**config.mk**
```make
export PLATFORM = ihp-sg13g2
export DESIGN_NAME = ocp_master_arbiter
export DESIGN_NICKNAME = d
export VERILOG_FILES = /design/src/rtl/ocp_pkg.sv /design/src/rtl/rr_arbiter.sv /design/src/rtl/ocp_master_arbiter.sv
export SDC_FILE = /design/constraint.sdc
export NUM_CORES = 1
export LEC_CHECK = 0
export BUFFER_PORTS_ARGS = -buffer_cell sg13g2_buf_2
export CAP_MARGIN = 20
export CORE_ASPECT_RATIO = 1.1
export CORE_MARGIN = 20
export CORE_UTILIZATION = 45
export CTS_BUF_LIST = sg13g2_buf_8
export CTS_CLUSTER_DIAMETER = 50
export DETAILED_ROUTE_END_ITERATION = 16
export PLACE_DENSITY = 0.83
export SYNTH_ARGS = -nofsm -noshare
export SYNTH_HDL_FRONTEND = slang
export SYNTH_SLANG_ARGS = --single-unit
```
**constraint.sdc**
```tcl
create_clock -name Clk -period 1.4 [get_ports Clk]
set_clock_uncertainty 0.05 [all_clocks]
set_input_delay 0.14 -clock Clk [delete_from_list [all_inputs] [get_ports Clk]]
set_output_delay 0.14 -clock Clk [all_outputs]
set_load 0.01 [all_outputs]
```
**src/rtl/ocp_pkg.sv**
```systemverilog
// Shared encodings and default widths for the OCP master arbiter slice.
package ocp_pkg;

    localparam int DEF_NUM_REQ = 4;
    localparam int DEF_ADDR_W  = 64;
    localparam int DEF_DATA_W  = 8;
    localparam int DEF_TIMEOUT = 255;
    localparam int TIMER_W     = 8;

    // OCP MCmd encodings
    typedef enum logic [2:0] {
        MCMD_IDLE = 3'd0,
        MCMD_WR   = 3'd1,
        MCMD_RD   = 3'd2
    } mcmd_e;

    // OCP SResp encodings
    typedef enum logic [1:0] {
        SRESP_NULL = 2'd0,
        SRESP_DVA  = 2'd1,
        SRESP_FAIL = 2'd2,
        SRESP_ERR  = 2'd3
    } sresp_e;

    // Arbiter sequencing states
    typedef enum logic [1:0] {
        ST_IDLE      = 2'd0,
        ST_ISSUE     = 2'd1,
        ST_WAIT_RESP = 2'd2
    } arb_state_e;

    // True when a slave response code means the read failed
    function automatic logic sresp_is_error(input sresp_e rsp);
        return (rsp == SRESP_FAIL) || (rsp == SRESP_ERR);
    endfunction

endpackage

```
**src/rtl/rr_arbiter.sv**
```systemverilog
// Combinational round-robin pick: first set request at or after ptr, circularly.
module rr_arbiter #(
    parameter int NUM_REQ = 4,
    parameter int PTR_W   = 2
) (
    input  logic [NUM_REQ-1:0] req,
    input  logic [PTR_W-1:0]   ptr,
    output logic [NUM_REQ-1:0] gnt,
    output logic               found
);

    logic [NUM_REQ-1:0]   rot_s;
    logic [NUM_REQ-1:0]   rot_gnt_s;
    logic [2*NUM_REQ-1:0] unrot_s;
    logic                 seen_s;

    // Rotate so ptr sits at bit 0, take the lowest set bit, rotate back
    always_comb begin
        rot_s     = NUM_REQ'({req, req} >> ptr);
        rot_gnt_s = '0;
        seen_s    = 1'b0;
        for (int j = 0; j < NUM_REQ; j++) begin
            rot_gnt_s[j] = rot_s[j] & ~seen_s;
            seen_s       = seen_s | rot_s[j];
        end
        unrot_s = {{NUM_REQ{1'b0}}, rot_gnt_s} << ptr;
        gnt     = unrot_s[NUM_REQ-1:0] | unrot_s[2*NUM_REQ-1:NUM_REQ];
        found   = seen_s;
    end

endmodule

```
**src/rtl/ocp_master_arbiter.sv**
```systemverilog
// Shares one OCP master request path between NUM_REQ requesters, round-robin,
// holding the grant through command acceptance and (for reads) the response.
module ocp_master_arbiter
    import ocp_pkg::*;
#(
    parameter int NUM_REQ = DEF_NUM_REQ,
    parameter int ADDR_W  = DEF_ADDR_W,
    parameter int DATA_W  = DEF_DATA_W,
    parameter int TIMEOUT = DEF_TIMEOUT
) (
    input  logic                      Clk,
    input  logic                      reset,
    input  logic                      EnableClk,
    input  logic [NUM_REQ-1:0]        req_valid,
    input  logic [NUM_REQ-1:0]        req_write,
    input  logic [NUM_REQ*ADDR_W-1:0] req_addr,
    input  logic [NUM_REQ*DATA_W-1:0] req_wdata,
    output logic [NUM_REQ-1:0]        req_accept,
    output logic [NUM_REQ-1:0]        rd_valid,
    output logic [DATA_W-1:0]         rd_data,
    output logic                      rd_err,
    output logic [ADDR_W-1:0]         address,
    output logic                      read_request,
    output logic                      write_request,
    output logic [DATA_W-1:0]         write_data,
    output logic                      data_valid,
    input  logic                      cmd_accept,
    input  logic                      rsp_valid,
    input  logic                      rsp_err,
    input  logic [DATA_W-1:0]         rsp_data
);

    localparam int PTR_W = $clog2(NUM_REQ);

    arb_state_e           state_q, state_d;
    logic [PTR_W-1:0]     grant_q, grant_d;
    logic [PTR_W-1:0]     rr_ptr_q, rr_ptr_d;
    logic [TIMER_W-1:0]   timer_q, timer_d;
    logic [ADDR_W-1:0]    address_q, address_d;
    logic [DATA_W-1:0]    write_data_q, write_data_d;
    logic                 read_request_q, read_request_d;
    logic                 write_request_q, write_request_d;
    logic [NUM_REQ-1:0]   req_accept_q, req_accept_d;
    logic [NUM_REQ-1:0]   rd_valid_q, rd_valid_d;
    logic [DATA_W-1:0]    rd_data_q, rd_data_d;
    logic                 rd_err_q, rd_err_d;

    logic [NUM_REQ-1:0]   pick_onehot_s;
    logic                 pick_found_s;
    logic [PTR_W-1:0]     pick_idx_s;
    logic [ADDR_W-1:0]    pick_addr_s;
    logic [DATA_W-1:0]    pick_wdata_s;
    logic                 pick_write_s;
    logic [NUM_REQ-1:0]   grant_onehot_s;
    logic [TIMER_W-1:0]   timer_next_s;

    rr_arbiter #(
        .NUM_REQ (NUM_REQ),
        .PTR_W   (PTR_W)
    ) u_rr_arbiter (
        .req   (req_valid),
        .ptr   (rr_ptr_q),
        .gnt   (pick_onehot_s),
        .found (pick_found_s)
    );

    // One-hot mux of the picked requester's index, address, data and direction
    always_comb begin
        pick_idx_s   = '0;
        pick_addr_s  = '0;
        pick_wdata_s = '0;
        pick_write_s = 1'b0;
        for (int i = 0; i < NUM_REQ; i++) begin
            pick_idx_s   = pick_idx_s   | ({PTR_W{pick_onehot_s[i]}} & PTR_W'(i));
            pick_addr_s  = pick_addr_s  | ({ADDR_W{pick_onehot_s[i]}} & req_addr[i*ADDR_W +: ADDR_W]);
            pick_wdata_s = pick_wdata_s | ({DATA_W{pick_onehot_s[i]}} & req_wdata[i*DATA_W +: DATA_W]);
            pick_write_s = pick_write_s | (pick_onehot_s[i] & req_write[i]);
        end
    end

    // Next-state and next-output computation for the sequencer
    always_comb begin
        state_d         = state_q;
        grant_d         = grant_q;
        rr_ptr_d        = rr_ptr_q;
        timer_d         = timer_q;
        address_d       = address_q;
        write_data_d    = write_data_q;
        read_request_d  = read_request_q;
        write_request_d = write_request_q;
        req_accept_d    = '0;
        rd_valid_d      = '0;
        rd_data_d       = rd_data_q;
        rd_err_d        = rd_err_q;
        grant_onehot_s  = NUM_REQ'(1'b1) << grant_q;
        timer_next_s    = timer_q + TIMER_W'(1);

        case (state_q)
            ST_IDLE: begin
                if (pick_found_s) begin
                    state_d         = ST_ISSUE;
                    grant_d         = pick_idx_s;
                    address_d       = pick_addr_s;
                    write_data_d    = pick_wdata_s;
                    write_request_d = pick_write_s;
                    read_request_d  = ~pick_write_s;
                end else begin
                    state_d = ST_IDLE;
                end
            end
            ST_ISSUE: begin
                // Request lines stay put until the master takes the command
                if (cmd_accept) begin
                    req_accept_d    = grant_onehot_s;
                    read_request_d  = 1'b0;
                    write_request_d = 1'b0;
                    rr_ptr_d        = (grant_q == PTR_W'(NUM_REQ - 1)) ? '0 : grant_q + PTR_W'(1);
                    timer_d         = '0;
                    state_d         = read_request_q ? ST_WAIT_RESP : ST_IDLE;
                end else begin
                    state_d = ST_ISSUE;
                end
            end
            ST_WAIT_RESP: begin
                // A response arriving on the timeout cycle takes priority
                if (rsp_valid) begin
                    rd_valid_d = grant_onehot_s;
                    rd_data_d  = rsp_data;
                    rd_err_d   = rsp_err;
                    state_d    = ST_IDLE;
                end else if (timer_next_s == TIMER_W'(TIMEOUT)) begin
                    rd_valid_d = grant_onehot_s;
                    rd_data_d  = '0;
                    rd_err_d   = 1'b1;
                    state_d    = ST_IDLE;
                end else begin
                    timer_d = timer_next_s;
                end
            end
            default: begin
                state_d         = ST_IDLE;
                read_request_d  = 1'b0;
                write_request_d = 1'b0;
            end
        endcase
    end

    // State and registered outputs; everything holds while EnableClk is low
    always_ff @(posedge Clk or negedge reset) begin
        if (!reset) begin
            state_q         <= ST_IDLE;
            grant_q         <= '0;
            rr_ptr_q        <= '0;
            timer_q         <= '0;
            address_q       <= '0;
            write_data_q    <= '0;
            read_request_q  <= 1'b0;
            write_request_q <= 1'b0;
            req_accept_q    <= '0;
            rd_valid_q      <= '0;
            rd_data_q       <= '0;
            rd_err_q        <= 1'b0;
        end else if (EnableClk) begin
            state_q         <= state_d;
            grant_q         <= grant_d;
            rr_ptr_q        <= rr_ptr_d;
            timer_q         <= timer_d;
            address_q       <= address_d;
            write_data_q    <= write_data_d;
            read_request_q  <= read_request_d;
            write_request_q <= write_request_d;
            req_accept_q    <= req_accept_d;
            rd_valid_q      <= rd_valid_d;
            rd_data_q       <= rd_data_d;
            rd_err_q        <= rd_err_d;
        end
    end

    assign address       = address_q;
    assign write_data    = write_data_q;
    assign read_request  = read_request_q;
    assign write_request = write_request_q;
    assign data_valid    = write_request_q;
    assign req_accept    = req_accept_q;
    assign rd_valid      = rd_valid_q;
    assign rd_data       = rd_data_q;
    assign rd_err        = rd_err_q;

endmodule

```
**After elaboration in Yosys (flattened, before gate mapping)**

Cells that the tools add are included.

- Add/subtract/negate cells: 2
- Eq/ne operators: 9
- Shift-type cells: 3
- Muxes and demuxes: 25
- Bitwise operators: 35
- Reduce and logical (&&, ||, !) cells: 9

Operators with widths:

| kind | count |
|---|---|
| $and A64 B64 Y64 | 4 |
| $or A64 B64 Y64 | 3 |
| $mux W8 | 5 |
| $and A8 B8 Y8 | 4 |
| $or A8 B8 Y8 | 3 |
| $mux W4 | 5 |
| $pmux W8 S2 | 1 |
| $mux W2 | 5 |
| $reduce_and A3 Y1 | 3 |
| $add A8 B1 Y8 const B | 1 |
| $eq A8 B8 Y1 const B | 1 |
| $ne A2 B2 Y1 const B | 4 |
| $shl A4 B2 Y8 | 1 |
| $shr A8 B2 Y4 | 1 |
| $and A1 B1 Y1 | 7 |
| $mux W1 | 6 |
| $or A1 B1 Y1 | 6 |
| $pmux W1 S3 | 2 |
| $pmux W2 S3 | 1 |
| $not A1 Y1 | 5 |
| $reduce_and A5 Y1 | 1 |
| $eq A2 B2 Y1 const B | 2 |
| $or A4 B4 Y4 | 1 |
| $reduce_and A4 Y1 | 1 |
| other kinds (9) | 10 |

- Register bits after elaboration: 105
- Input port bits: 310
- Output and inout port bits: 92
- Word-level logic and storage cells: 95

**Longest topological paths before layout**

Gate-level depths: netlist (run 1).

- Word-level depth: 14
- Mapped depth: 8
- Gate-level depth less buffers: 5

**Hierarchy**

From an unflattened synthesis (run 1), not the netlist that was laid out.

- Cells, all modules: 608
- Area total of the unflattened synthesis: 10,586.7 um^2

By module, submodules not included:

| module | times used | cells each | area an instance (um^2) | seq. area each (um^2) |
|---|---|---|---|---|
| ocp_master_arbiter | 1 | 585 | 10,394.4 | 5,143.8 |
| rr_arbiter | 1 | 23 | 192.3 | 0.0 |

**Least setup slack after synthesis (run 1)**

OpenSTA, ideal clock, no wires.

- Path type: register to register
- Start: register rr_ptr_q[1]
- End: register address_q[0], in the netlist address[0]
- Library setup time: 128 ps
- Arrival: 934 ps
- Required time: 1,222 ps
- Setup slack: 288 ps
- Cell stages (with the launch flop): 8
- Path buffers: 3
- Clock period less this slack: 1,112 ps
- Cells stage by stage: dfrbpq_1 > buf_4 > nand2b_1 > a221oi_1 > buf_4 > buf_8 > a221oi_1 > a22oi_1

- Cells in the longest elaborated chain, start to end: 11
- Elaborated cells on any way between the ends: 20
- Classes of those cells: 2 x shift; 17 x bitwise; 1 x reduce/logical

Ends and longest elaborated chain:

| what | RTL line | source |
|---|---|---|
| start: declaration | ocp_master_arbiter.sv:37 | `logic [PTR_W-1:0] rr_ptr_q, rr_ptr_d;` |
| start signal: assignment | ocp_master_arbiter.sv:166 | `rr_ptr_q <= rr_ptr_d;` |
| $shr A8 B2 Y4 | rr_arbiter.sv:19 | `rot_s = NUM_REQ'({req, req} >> ptr);` |
| $or A1 B1 Y1 (2 in series) | rr_arbiter.sv:24 | `seen_s = seen_s \| rot_s[j];` |
| $not A1 Y1 | rr_arbiter.sv:23 | `rot_gnt_s[j] = rot_s[j] & ~seen_s;` |
| $and A1 B1 Y1 | rr_arbiter.sv:23 |  |
| $shl A4 B2 Y8 | rr_arbiter.sv:26 | `unrot_s = {{NUM_REQ{1'b0}}, rot_gnt_s} << ptr;` |
| $or A4 B4 Y4 | rr_arbiter.sv:27 | `gnt = unrot_s[NUM_REQ-1:0] \| unrot_s[2*NUM_REQ-1:NUM_REQ];` |
| $and A64 B64 Y64 | ocp_master_arbiter.sv:75 | `pick_addr_s = pick_addr_s \| ({ADDR_W{pick_onehot_s[i]}} & req_addr[i*ADDR_W +: ADDR_W]);` |
| $or A64 B64 Y64 (3 in series) | ocp_master_arbiter.sv:75 |  |
| end signal: assignment | ocp_master_arbiter.sv:168 | `address_q <= address_d;` |
| end: declaration | ocp_master_arbiter.sv:39 | `logic [ADDR_W-1:0] address_q, address_d;` |

Parallel ways exist; a longest one is shown, timed or not.
A chain may end at the register's enable or synchronous reset.

**Worst setup path after layout (run 1)**

- Start: register timer_q[5]
- End: register timer_q[0]

- Cells in the longest elaborated chain, start to end: 4

Ends and longest elaborated chain:

| what | RTL line | source |
|---|---|---|
| start: declaration | ocp_master_arbiter.sv:38 | `logic [TIMER_W-1:0] timer_q, timer_d;` |
| start signal: assignment | ocp_master_arbiter.sv:167 | `timer_q <= timer_d;` |
| $add A8 B1 Y8 | ocp_master_arbiter.sv:96 | `timer_next_s = timer_q + TIMER_W'(1);` |
| $eq A8 B8 Y1 | ocp_master_arbiter.sv:131 | `end else if (timer_next_s == TIMER_W'(TIMEOUT)) begin` |
| $ne A2 B2 Y1 (no line) | n/a |  |
| $reduce_and A5 Y1 (no line) | n/a |  |

Every way passes these cells.

==> results of run 1 <==
[registers in the layout, summed over array words and instances, names as in the netlist, 2 cells and up]
register	flops
address	64
grant_q	2
rd_data	8
rd_valid	4
req_accept	4
rr_ptr_q	2
state_q	2
timer_q	8
write_data	8
[where the power goes]
part           internal (mW)  total (mW)  switching [mW]
Combinational           1.94        4.21            2.27
Sequential              5.72        6.19           0.471
Clock                  0.901        1.63           0.732
Total                   8.56        12.0            3.48
[synthesized netlist by cell type]
library cell  number
a21o_1             4
a21oi_1            6
a221oi_1          77
a22oi_1          154
and2_1             4
and3_1             2
buf_1             18
buf_2             30
buf_4              5
buf_8              7
dfrbpq_1         105
inv_1             93
mux2_1             4
nand2_1           20
nand2b_1           6
nand3_1            7
nand3b_1           1
nand4_1            3
nor2_1             7
nor2_2             1
nor2b_1            2
nor2b_2            1
nor3_1             4
nor3_2             1
nor4_1             3
nor4_2             1
o21ai_1           20
or2_1              4
xnor2_1            2
xor2_1             1
[cell families (layout without fill, tap and decap cells)]
family,after synthesis,count (layout),synth area share
AOI/OAI and AO/OA,261,261,0.305
xor gates and xnor gates,3,3,0.00432
buffers and inverters,153,652,0.114
DFF,105,105,0.510
muxes,4,4,0.00719
and+or+nand+nor,67,67,0.0601
[path summary, 6_finish.rpt]
check | startpoint | to | slack, ns | depth (start not counted)
max in group asynchronous | reset | grant_q[1]$_DFFE_PN0P_ | 0.74 | 3
min reg2reg | req_accept[2]$_DFFE_PN0P_ | req_accept[2]$_DFFE_PN0P_ | 0.24 | 2
max | timer_q[5]$_DFFE_PN0P_ | timer_q[0]$_DFFE_PN0P_ | 0.05 | 8
max reg2reg | timer_q[5]$_DFFE_PN0P_ | timer_q[0]$_DFFE_PN0P_ | 0.05 | 8
min in group asynchronous | reset | address[2]$_DFFE_PN0P_ | 0.09 | 1
min | rsp_err | rd_err$_DFFE_PN0P_ | 0.04 | 3
[cell type report]
type	instances	area (sq um)
clock buffers	17	401
multi-input cells	335	3810
inverters	93	506
fillers	1049	6780
clock inverters	7	38.1
repair buffers	535	4870
flip-flops and latches	105	5150
[metal layers]
layer | wire length, um | vias to the layer above | global-route usage
Metal2 | 17900 | 3159 | 0.316
Metal4 | 1560 | 0 | 0
Metal3 | 15300 | 266 | 0.196
Metal1 | - | 3346 | -
Metal5 | 0 | - | 0
[placed cells by master (no fill, tap or decap), types with 4 or more instances in the layout]
cell	netlist	layout
a21o_1	4	4
buf_2	30	440
mux2_1	4	4
nand3_1	7	7
a22oi_1	154	154
inv_1	93	100
nand2_1	20	19
buf_1	18	80
nor2_1	7	7
a21oi_1	6	6
and2_1	4	4
or2_1	4	4
o21ai_1	20	20
a221oi_1	77	77
buf_8	7	26
dfrbpq_1	105	103
nand2b_1	6	6
buf_4	5	6
[worst max-delay path, stage by stage (launching register included)]
cell	delay, ns
dfrbpq_1	0.21
nand4_1	0.20
nor4_2	0.19
buf_1	0.13
buf_1	0.09
nor3_2	0.07
buf_1	0.12
nor2_1	0.08
mux2_1	0.10
[stage by stage]
stage | setup slack, ns | total power, mW | instance area, sq um | util | TNS, ns
final | 0.0485 | 12.0 | 14800 | 0.686 | 0
after global routing | -0.0224 | 12.7 | 14800 | 0.686 | -0.0873
after CTS | 0.000213 | 12.0 | 14700 | 0.680 | 0
after detailed placement | -0.0323 | 10.3 | 14200 | 0.660 | -0.203
after global placement | 0.0130 | 10.2 | 14200 | 0.660 | 0
after floorplan | 0.288 | 8.26 | 10100 | - | 0
[timing repair]
item	CTS	global route
endpoints found under the setup margin	2	81
gates cloned	0	0
setup buffers	0	9
gates resized for setup	1	13
pin swaps	0	4
==> flow_summary.yaml, run 1 <==
run_status:
  outcome: "complete, but fails checks"
  violations: "fanout limit"
power:
  irDropWorstVdd_mv: 13.6
  powerDensity_nw_per_um2: 815
  p_leak_nw: 534
drt:
  routed_via_density: 6.20
  vias: 6771
  drcViolationCount: 0
  drtIter0Drc: 411
  wire_per_inst_um: 31.9
  drt-total-wl_um: 34800
  drt-pass1-iter-count: 5
  postRouteAntennaNets: 0
timing:
  final_max_slew_viol_count: 0
  timing.hold.ws_ns: 0.0391
  rsz0062_at_grt: "yes"
  fin_crit_ns: 1.35
  fin_crit_sh: 0.965
  finalSetupViolCount: 0
  max_freq_ghz: 0.740
  worstMarginPinSlew_ns: 0.310
  worst_slew_margin_rel: 0.877
  finalHoldViolations: 0
  drv_fanout: 1
placement:
  gp_congestion: 0.650
  dp.cells: 1059
  portBuffers: 401
  hpwl_um: 29700
logic_synthesis:
  yosysTopAreaCell: "dfrbpq_1"
  yosys_warnings: 1
  yosys-top-cells-area: "dfrbpq_1 51%, a22oi_1 17%, a221oi_1 11%, inv_1 5.0%, buf_2 2.7%"
  synth-seq-cells: 105
  synth_top_area_share: 0.510
  synth_area_per_cell_sq_um: 17.0
  ys_seq_area_frac: 0.510
  netlist_area_sq_um: 10100
  syn_inst: 593
  ys_types: 30
  synth_nets: 903
global_route:
  grt_max_degree: 17
  grt_pass1_vias: 6719
  grt_first_pass_wirelength_um: 49800
  track_usage: 0.125
  antenna_found_initial: 0
  grt_overflow_total: 0
floorplanning:
  die_h_um: 197
  nWellTaps: 0
  row_count: 40
  die_area_sq_um: 36000
  start_util: 0.468
  die_w_um: 183
  coreArea_sq_um: 21600
  pin_count: 402
setup_path:
  endpoint_kind: "register"
  critical_path.max_fanout: 5
  crit_type: "register to register"
  crit_arrival_ns: 1.41
  cp.required_ns: 1.46
  crit_path_start_kind: "register"
clock_network:
  clock-sinks: 105
  cts_max_level: 4
  cts_buffers: 17
  clk-insertion-delay-late_ns: 0.23
  cts.path.max_buffers: 2
  cts-root-buf: "buf_8"
  tritoncts: "done"
  cts_hold_buf: 0
  clk_pin_slew_ns: 0.03
finish:
  syn2layout_area_growth_pct: 46.4
  final_nets: 1397
  antenna_cells: 0
  drive_gt1_frac: 0.440
  layout.cells.non_filler: 1092
job:
  max_cap_viol_count: 0
hold_path:
  worstHoldPathType: "input pin to register"
(Power assumes the default switching activity.)
==> inputs of run 2 (changes only) <==
- ABC_AREA: default -> 1
- CORE_UTILIZATION: 45 -> 49
- PLACE_DENSITY: 0.83 -> 0.84
==> run 2 against run 1 <==
Against the previous run:
- the flow finishes with violations (fanout limit, setup timing)
- maximum frequency decreased by 23%
- via count increased by 36%
- final cell count increased by 47%
- routed wire length increased by 33%
- design area increased by 33%
- sequential share of layout area decreased by 8.5 points
- largest cell class is now non-clock buffers
==> flow_summary.yaml, run 2 <==
clock_network:
  cts_hold_buf: 0
  clk_pin_slew_ns: 0.04
  cts-root-buf: "buf_8"
  cts.path.max_buffers: 2
  cts_max_level: 4
  clk-insertion-delay-late_ns: 0.24
  tritoncts: "done"
  cts_buffers: 17
  clock-sinks: 105
placement:
  gp_congestion: 0.655
  place_ws_ns: -0.263
  dp.cells: 1534
  hpwl_um: 38100
  portBuffers: 401
  place_area_sq_um: 18000
drt:
  wl_metal2_um: 23000
  routed_via_density: 5.75
  wire_per_inst_um: 28.8
  drtIter0Drc: 589
  postRouteAntennaNets: 0
  drcViolationCount: 0
  metal3_length_um: 19900
  drt-total-wl_um: 46200
  wl_metal4_um: 3270
  drt-pass1-iter-count: 5
  vias: 9217
logic_synthesis:
  synth_area_per_cell_sq_um: 12.5
  yosys-top-cells-area: "dfrbpq_1 40%, nand3_1 22%, nor2_1 13%, o21ai_1 7.1%, inv_1 4.5%"
  ys_types: 27
  yosysTopAreaCell: "dfrbpq_1"
  netlist_area_sq_um: 12800
  synth_nets: 1338
  synth-seq-cells: 105
  yosysMostFrequentCell: "nand3_1"
  syn_inst: 1028
  yosys_warnings: 1
  synth_top_area_share: 0.401
  ys_seq_area_frac: 0.401
  synthFlopType: "dfrbpq_1"
  synth_common_cells: "313 x nand3_1, 225 x nor2_1, 105 x dfrbpq_1, 105 x inv_1, 100 x o21ai_1"
setup_path:
  cp_cell_sequence: "inv_8 -> nand2_2 -> nand3_1 -> nand2_2 -> nand2_2 -> buf_1 -> nor2_2 -> nand2_2 -> nand3_1 -> buf_8 -> nand2_2 -> buf_1 -> nor2b_1 -> nor2_2 -> nand2_1 -> nand2_1 -> nand2_1"
  crit_path_start_kind: "register"
  crit_type: "register to register"
  cp_common_cell: "nand2_2"
  cp_num_buf_inv: 4
  cp.required_ns: 1.47
  reg2reg_depth: 17
  endpoint_kind: "register"
  critical_path.max_fanout: 6
  slowest_delay_ns: 0.24
  critPathTopFamily: "simple AND/OR/NAND/NOR gates"
  critPathSlowestCell: "dfrbpq_2"
  crit_arrival_ns: 1.83
  crit_cells: 17
finish:
  multiInputGateArea_sq_um: 6440
  largest_reg_flops: 64
  postLayoutCellArea_sq_um: 19600
  final_nets: 1908
  drive_gt1_frac: 0.391
  layout.cells.non_filler: 1603
  antenna_cells: 0
  final_cell_mix: "441 x buf_2, 313 x nand3_1, 208 x nor2_1"
  syn2layout_area_growth_pct: 52.9
  final-seq-area_sq_um: 5150
  fill_cells: 1139
  layout_commonest_cell: "buf_2"
global_route:
  grt_max_degree: 17
  grt_pass1_vias: 9196
  antenna_found_initial: 0
  track_usage: 0.148
  grt_overflow_total: 0
  grt_first_pass_wirelength_um: 67600
power:
  powerDensity_nw_per_um2: 1020
  total_power_mw: 20.0
  irDropWorstVdd_mv: 15.3
  p_leak_nw: 548
timing:
  finalHoldViolations: 0
  worstMarginPinSlew_ns: 0.242
  final_max_slew_viol_count: 0
  rsz0062_at_grt: "yes"
  drv_fanout: 1
  fin_crit_sh: 1.26
  fin_tns_setup_ns: -22.63
  fin_crit_ns: 1.76
  finalSetupViolCount: 97
  worst_slew_margin_rel: 0.903
  layout_setup_ws_ns: -0.357
  max_freq_ghz: 0.569
hold_path:
  worstHoldPathType: "input pin to register"
  holdPathStages: 3
floorplanning:
  die_area_sq_um: 40700
  nWellTaps: 0
  die_h_um: 210
  start_util: 0.502
  coreArea_sq_um: 25500
  pin_count: 402
  die_w_um: 194
  row_count: 44
run_status:
  outcome: "complete, but fails checks"
  violations: "fanout limit, setup timing"
job:
  max_cap_viol_count: 0
-- run 2: changes by cell type after synthesis, sizes merged, moves of 16 or more --
cell | before | now
a221oi | 77 | 0
a22oi | 154 | 1
buf | 60 | 79
inv | 93 | 109
nand2 | 20 | 59
nand3 | 7 | 313
nor2 | 8 | 233
o21ai | 20 | 100
-- run 2: path summary, 6_finish.rpt --
| kind | startpoint | endpoint | slack [ns] |
|---|---|---|---|
| min reg2reg | rd_valid[2]$_DFFE_PN0P_ | rd_valid[2]$_DFFE_PN0P_ | 0.24 |
| max in group asynchronous | reset | rd_data[5]$_DFFE_PN0P_ | 0.74 |
| max | rr_ptr_q[0]$_DFFE_PN0P_ | data_valid$_DFFE_PN0P_ | -0.36 |
| min in group asynchronous | reset | address[9]$_DFFE_PN0P_ | 0.13 |
| min | rsp_data[6] | rd_data[6]$_DFFE_PN0P_ | 0.03 |
| max reg2reg | rr_ptr_q[0]$_DFFE_PN0P_ | data_valid$_DFFE_PN0P_ | -0.36 |
-- run 2: what timing repair did --
action                     in CTS  in global routing
setup endpoints to repair      95                101
setup buffers                  34                 25
pin swaps                      16                 80
resized for setup              67                 56
-- run 2: logic make-up (layout without fill, tap and decap cells) --
group | after synthesis | after routing | synth area share
AOI/OAI and AO/OA | 107 | 107 | 0.0764
xor gates and xnor gates | 4 | 4 | 0.00453
and+or+nand+nor | 624 | 624 | 0.406
DFF | 105 | 105 | 0.401
buffers and inverters | 188 | 763 | 0.112
-- run 2: per-stage QoR --
stage               hold slack (ns)  utilization
CTS                          0.0159        0.746
floorplan                     0.187            -
global placement              0.230        0.704
finish                       0.0300        0.767
detailed placement            0.234        0.704
global route                0.00812        0.767
-- run 2: per-layer routing --
layer   share of wire  global-route usage  up-vias
Metal5         0.0013                   0        -
Metal4          0.071             0.00831        6
Metal3           0.43               0.230      432
Metal2           0.50               0.367     4169
Metal1              -                   -     4610
-- run 2: power breakdown --
part / internal (mW) / switching [mW] / total (mW)
logic: 6.09 / 5.99 / 12.1
registers: 5.80 / 0.490 / 6.29
clock network: 0.901 / 0.755 / 1.66
total: 12.8 / 7.23 / 20.0
-- run 2: cell type report --
cell class / instances / share of cell area
inverter: 109 / 0.0318
multi-input combinational: 735 / 0.328
clock buffer: 17 / 0.0205
sequential: 105 / 0.263
clock inverter: 7 / 0.00194
timing repair buffer: 630 / 0.355
-- run 2: tightest hold or removal path, stage by stage --
cell	delay, ns
buf_2	0.06
inv_1	0.03
o21ai_1	0.05
==> inputs of run 3 (changes only) <==
--- a/config.mk
+++ b/config.mk
@@ -19,2 +19,3 @@
 export SYNTH_HDL_FRONTEND = slang
 export SYNTH_SLANG_ARGS = --single-unit
+export TNS_END_PERCENT = 1
--- a/constraint.sdc
+++ b/constraint.sdc
@@ -3,3 +3,3 @@
 set_input_delay 0.14 -clock Clk [delete_from_list [all_inputs] [get_ports Clk]]
 set_output_delay 0.14 -clock Clk [all_outputs]
-set_load 0.01 [all_outputs]
+set_load 0.05 [all_outputs]
==> run 3 against run 2 <==
Against the previous run:
- the run still ends with fanout limit, setup timing unresolved
- core utilization is 2.2 points lower
- worst setup slack better by 0.10 ns
- clock power hardly changed
- flip-flop and latch count stayed put
- global-route usage is 0.47 points lower
- non-clock buffer count is 11 lower
- hold slack better by 0.011 ns
- critical path type unchanged
- largest cell class unchanged
==> flow_summary.yaml, run 3 (synthesized netlist as in run 2, its figures left out) <==
clock_network:
  cts_hold_buf: 0
  clk_pin_slew_ns: 0.03
  cts_max_level: 4
  cts-root-buf: "buf_8"
  cts_buffers: 17
  cts.path.max_buffers: 2
  tritoncts: "done"
  clock-sinks: 105
  clk-insertion-delay-late_ns: 0.23
setup_path:
  critPathSlowestCell: "dfrbpq_2"
  crit_path_start_kind: "register"
  rrSetupSlack_ns: -0.25
  crit_type: "register to register"
  endpoint_kind: "register"
  timing.rr.start: "rr_ptr_q[0]$_DFFE_PN0P_"
  critical_path.max_fanout: 8
  crit_end: "address[7]$_DFFE_PN0P_"
  cp_cell_sequence: "inv_8 -> nand2_2 -> nand3_1 -> nand2_2 -> nand2_2 -> buf_2 -> nor2_2 -> nand2_2 -> nand3_1 -> buf_4 -> buf_8 -> buf_16 -> buf_2 -> nand3_1 -> nand3_1 -> nor2_1 -> nor2_1"
  crit_arrival_ns: 1.71
  reg2reg_depth: 17
  slowest_delay_ns: 0.24
  cp.required_ns: 1.46
  critPathLaunch: "rr_ptr_q[0]$_DFFE_PN0P_"
  reg2reg_to: "address[7]$_DFFE_PN0P_"
placement:
  portBuffers: 401
  gp_congestion: 0.666
  hpwl_um: 38200
  place_ws_ns: -0.296
power:
  p_leak_nw: 562
  total_power_mw: 20.8
  irDropWorstVdd_mv: 24.7
  powerDensity_nw_per_um2: 1090
floorplanning:
  die_h_um: 210
  die_area_sq_um: 40700
  start_util: 0.502
  nWellTaps: 0
  pin_count: 402
  coreArea_sq_um: 25500
  die_w_um: 194
  row_count: 44
global_route:
  grt_first_pass_wirelength_um: 65500
  grt_max_degree: 17
  grt_overflow_total: 0
  track_usage: 0.143
  antenna_found_initial: 0
  grt_pass1_vias: 9104
drt:
  drcViolationCount: 0
  wire_per_inst_um: 28.3
  postRouteAntennaNets: 0
  wl_metal2_um: 22000
  drt-total-wl_um: 45100
  metal3_length_um: 20400
  wl_metal4_um: 2720
  drtIter0Drc: 560
  drt-pass1-iter-count: 5
  vias: 9082
  routed_via_density: 5.70
timing:
  fin_tns_setup_ns: -16.28
  finalSetupViolCount: 87
  timing.hold.ws_ns: 0.0414
  rsz0062_at_grt: "yes"
  max_freq_ghz: 0.605
  finalHoldViolations: 0
  drv_fanout: 1
  worst_slew_margin_rel: 0.901
  fin_crit_ns: 1.65
  final_max_slew_viol_count: 0
  worstMarginPinSlew_ns: 0.248
  layout_setup_ws_ns: -0.254
  fin_crit_sh: 1.18
job:
  max_cap_viol_count: 0
finish:
  final_cell_mix: "444 x buf_2, 313 x nand3_1, 220 x nor2_1"
  largest_reg_flops: 64
  drive_gt1_frac: 0.371
  utilization: 0.745
  final_nets: 1897
  syn2layout_area_growth_pct: 48.4
  antenna_cells: 0
  layout_commonest_cell: "buf_2"
hold_path:
  worstHoldPathType: "input pin to register"
run_status:
  violations: "fanout limit, setup timing"
  outcome: "complete, but fails checks"
run 3: cell count changes in the layout (fill, tap and decap cells not counted), moves of 2 or more:
cell | before | now
a21oi_1 | 1 | 3
a21oi_2 | 3 | 1
buf_16 | 12 | 4
buf_2 | 441 | 444
buf_8 | 78 | 72
nand2_1 | 20 | 32
nand2_2 | 39 | 27
nor2_1 | 208 | 220
nor2_2 | 25 | 13
run 3: cell type report:
| type | instances | area [sq um] |
|---|---|---|
| sequential | 105 | 5150 |
| timing repair buffer | 619 | 6480 |
| inverter | 109 | 621 |
| multi-input combinational | 735 | 6330 |
| clock buffer | 17 | 401 |
| fill | 1211 | 6520 |
| clock inverter | 7 | 38.1 |
run 3: report_power, final:
group | switching (mW) | internal (mW)
combinational | 7.39 | 5.41
clock | 0.771 | 0.902
sequential | 0.497 | 5.80
total | 8.66 | 12.1
run 3: repair_timing:
item                                   in CTS  in global routing
endpoints found under the hold margin       0                  0
gates cloned                                0                  0
setup buffers                              13                  6
setup endpoints to repair                  93                 98
resized for setup                          38                 31
pin swaps                                  21                 28
run 3: per-layer routing:
| layer | global-route usage | up-vias | part of all wire |
|---|---|---|---|
| Metal3 | 0.232 | 376 | 0.45 |
| Metal4 | 0.0128 | 2 | 0.060 |
| Metal2 | 0.338 | 4117 | 0.49 |
| Metal5 | 0 | - | 0.00018 |
| Metal1 | - | 4587 | - |
run 3: how the worst min path moves through the flow:
stage	start	slack, ns	end	cells after the start
floorplan	reset	0.19	address[0]$_DFFE_PN0P_	0
global placement	rd_err$_DFFE_PN0P_	0.23	rd_err$_DFFE_PN0P_	2
detailed placement	rd_data[6]$_DFFE_PN0P_	0.23	rd_data[6]$_DFFE_PN0P_	2
CTS	rsp_data[0]	0.03	rd_data[0]$_DFFE_PN0P_	3
global route	rsp_data[5]	0.03	rd_data[5]$_DFFE_PN0P_	3
finish	rsp_data[3]	0.04	rd_data[3]$_DFFE_PN0P_	3
run 3: worst max-delay path: cells and delay by family (launching register included):
family                 cells  cell delay (ns)
buffers and inverters      6             0.51
and+or+nand+nor           11             0.75
DFF                        1             0.24
run 3: metrics by stage:
stage,instance area (sq um),cells
2_1_floorplan,12800,1028
3_3_place_gp,18100,1550
3_5_place_dp,18100,1550
4_1_cts,18800,1587
5_1_grt,19000,1592
6_report,19000,1592
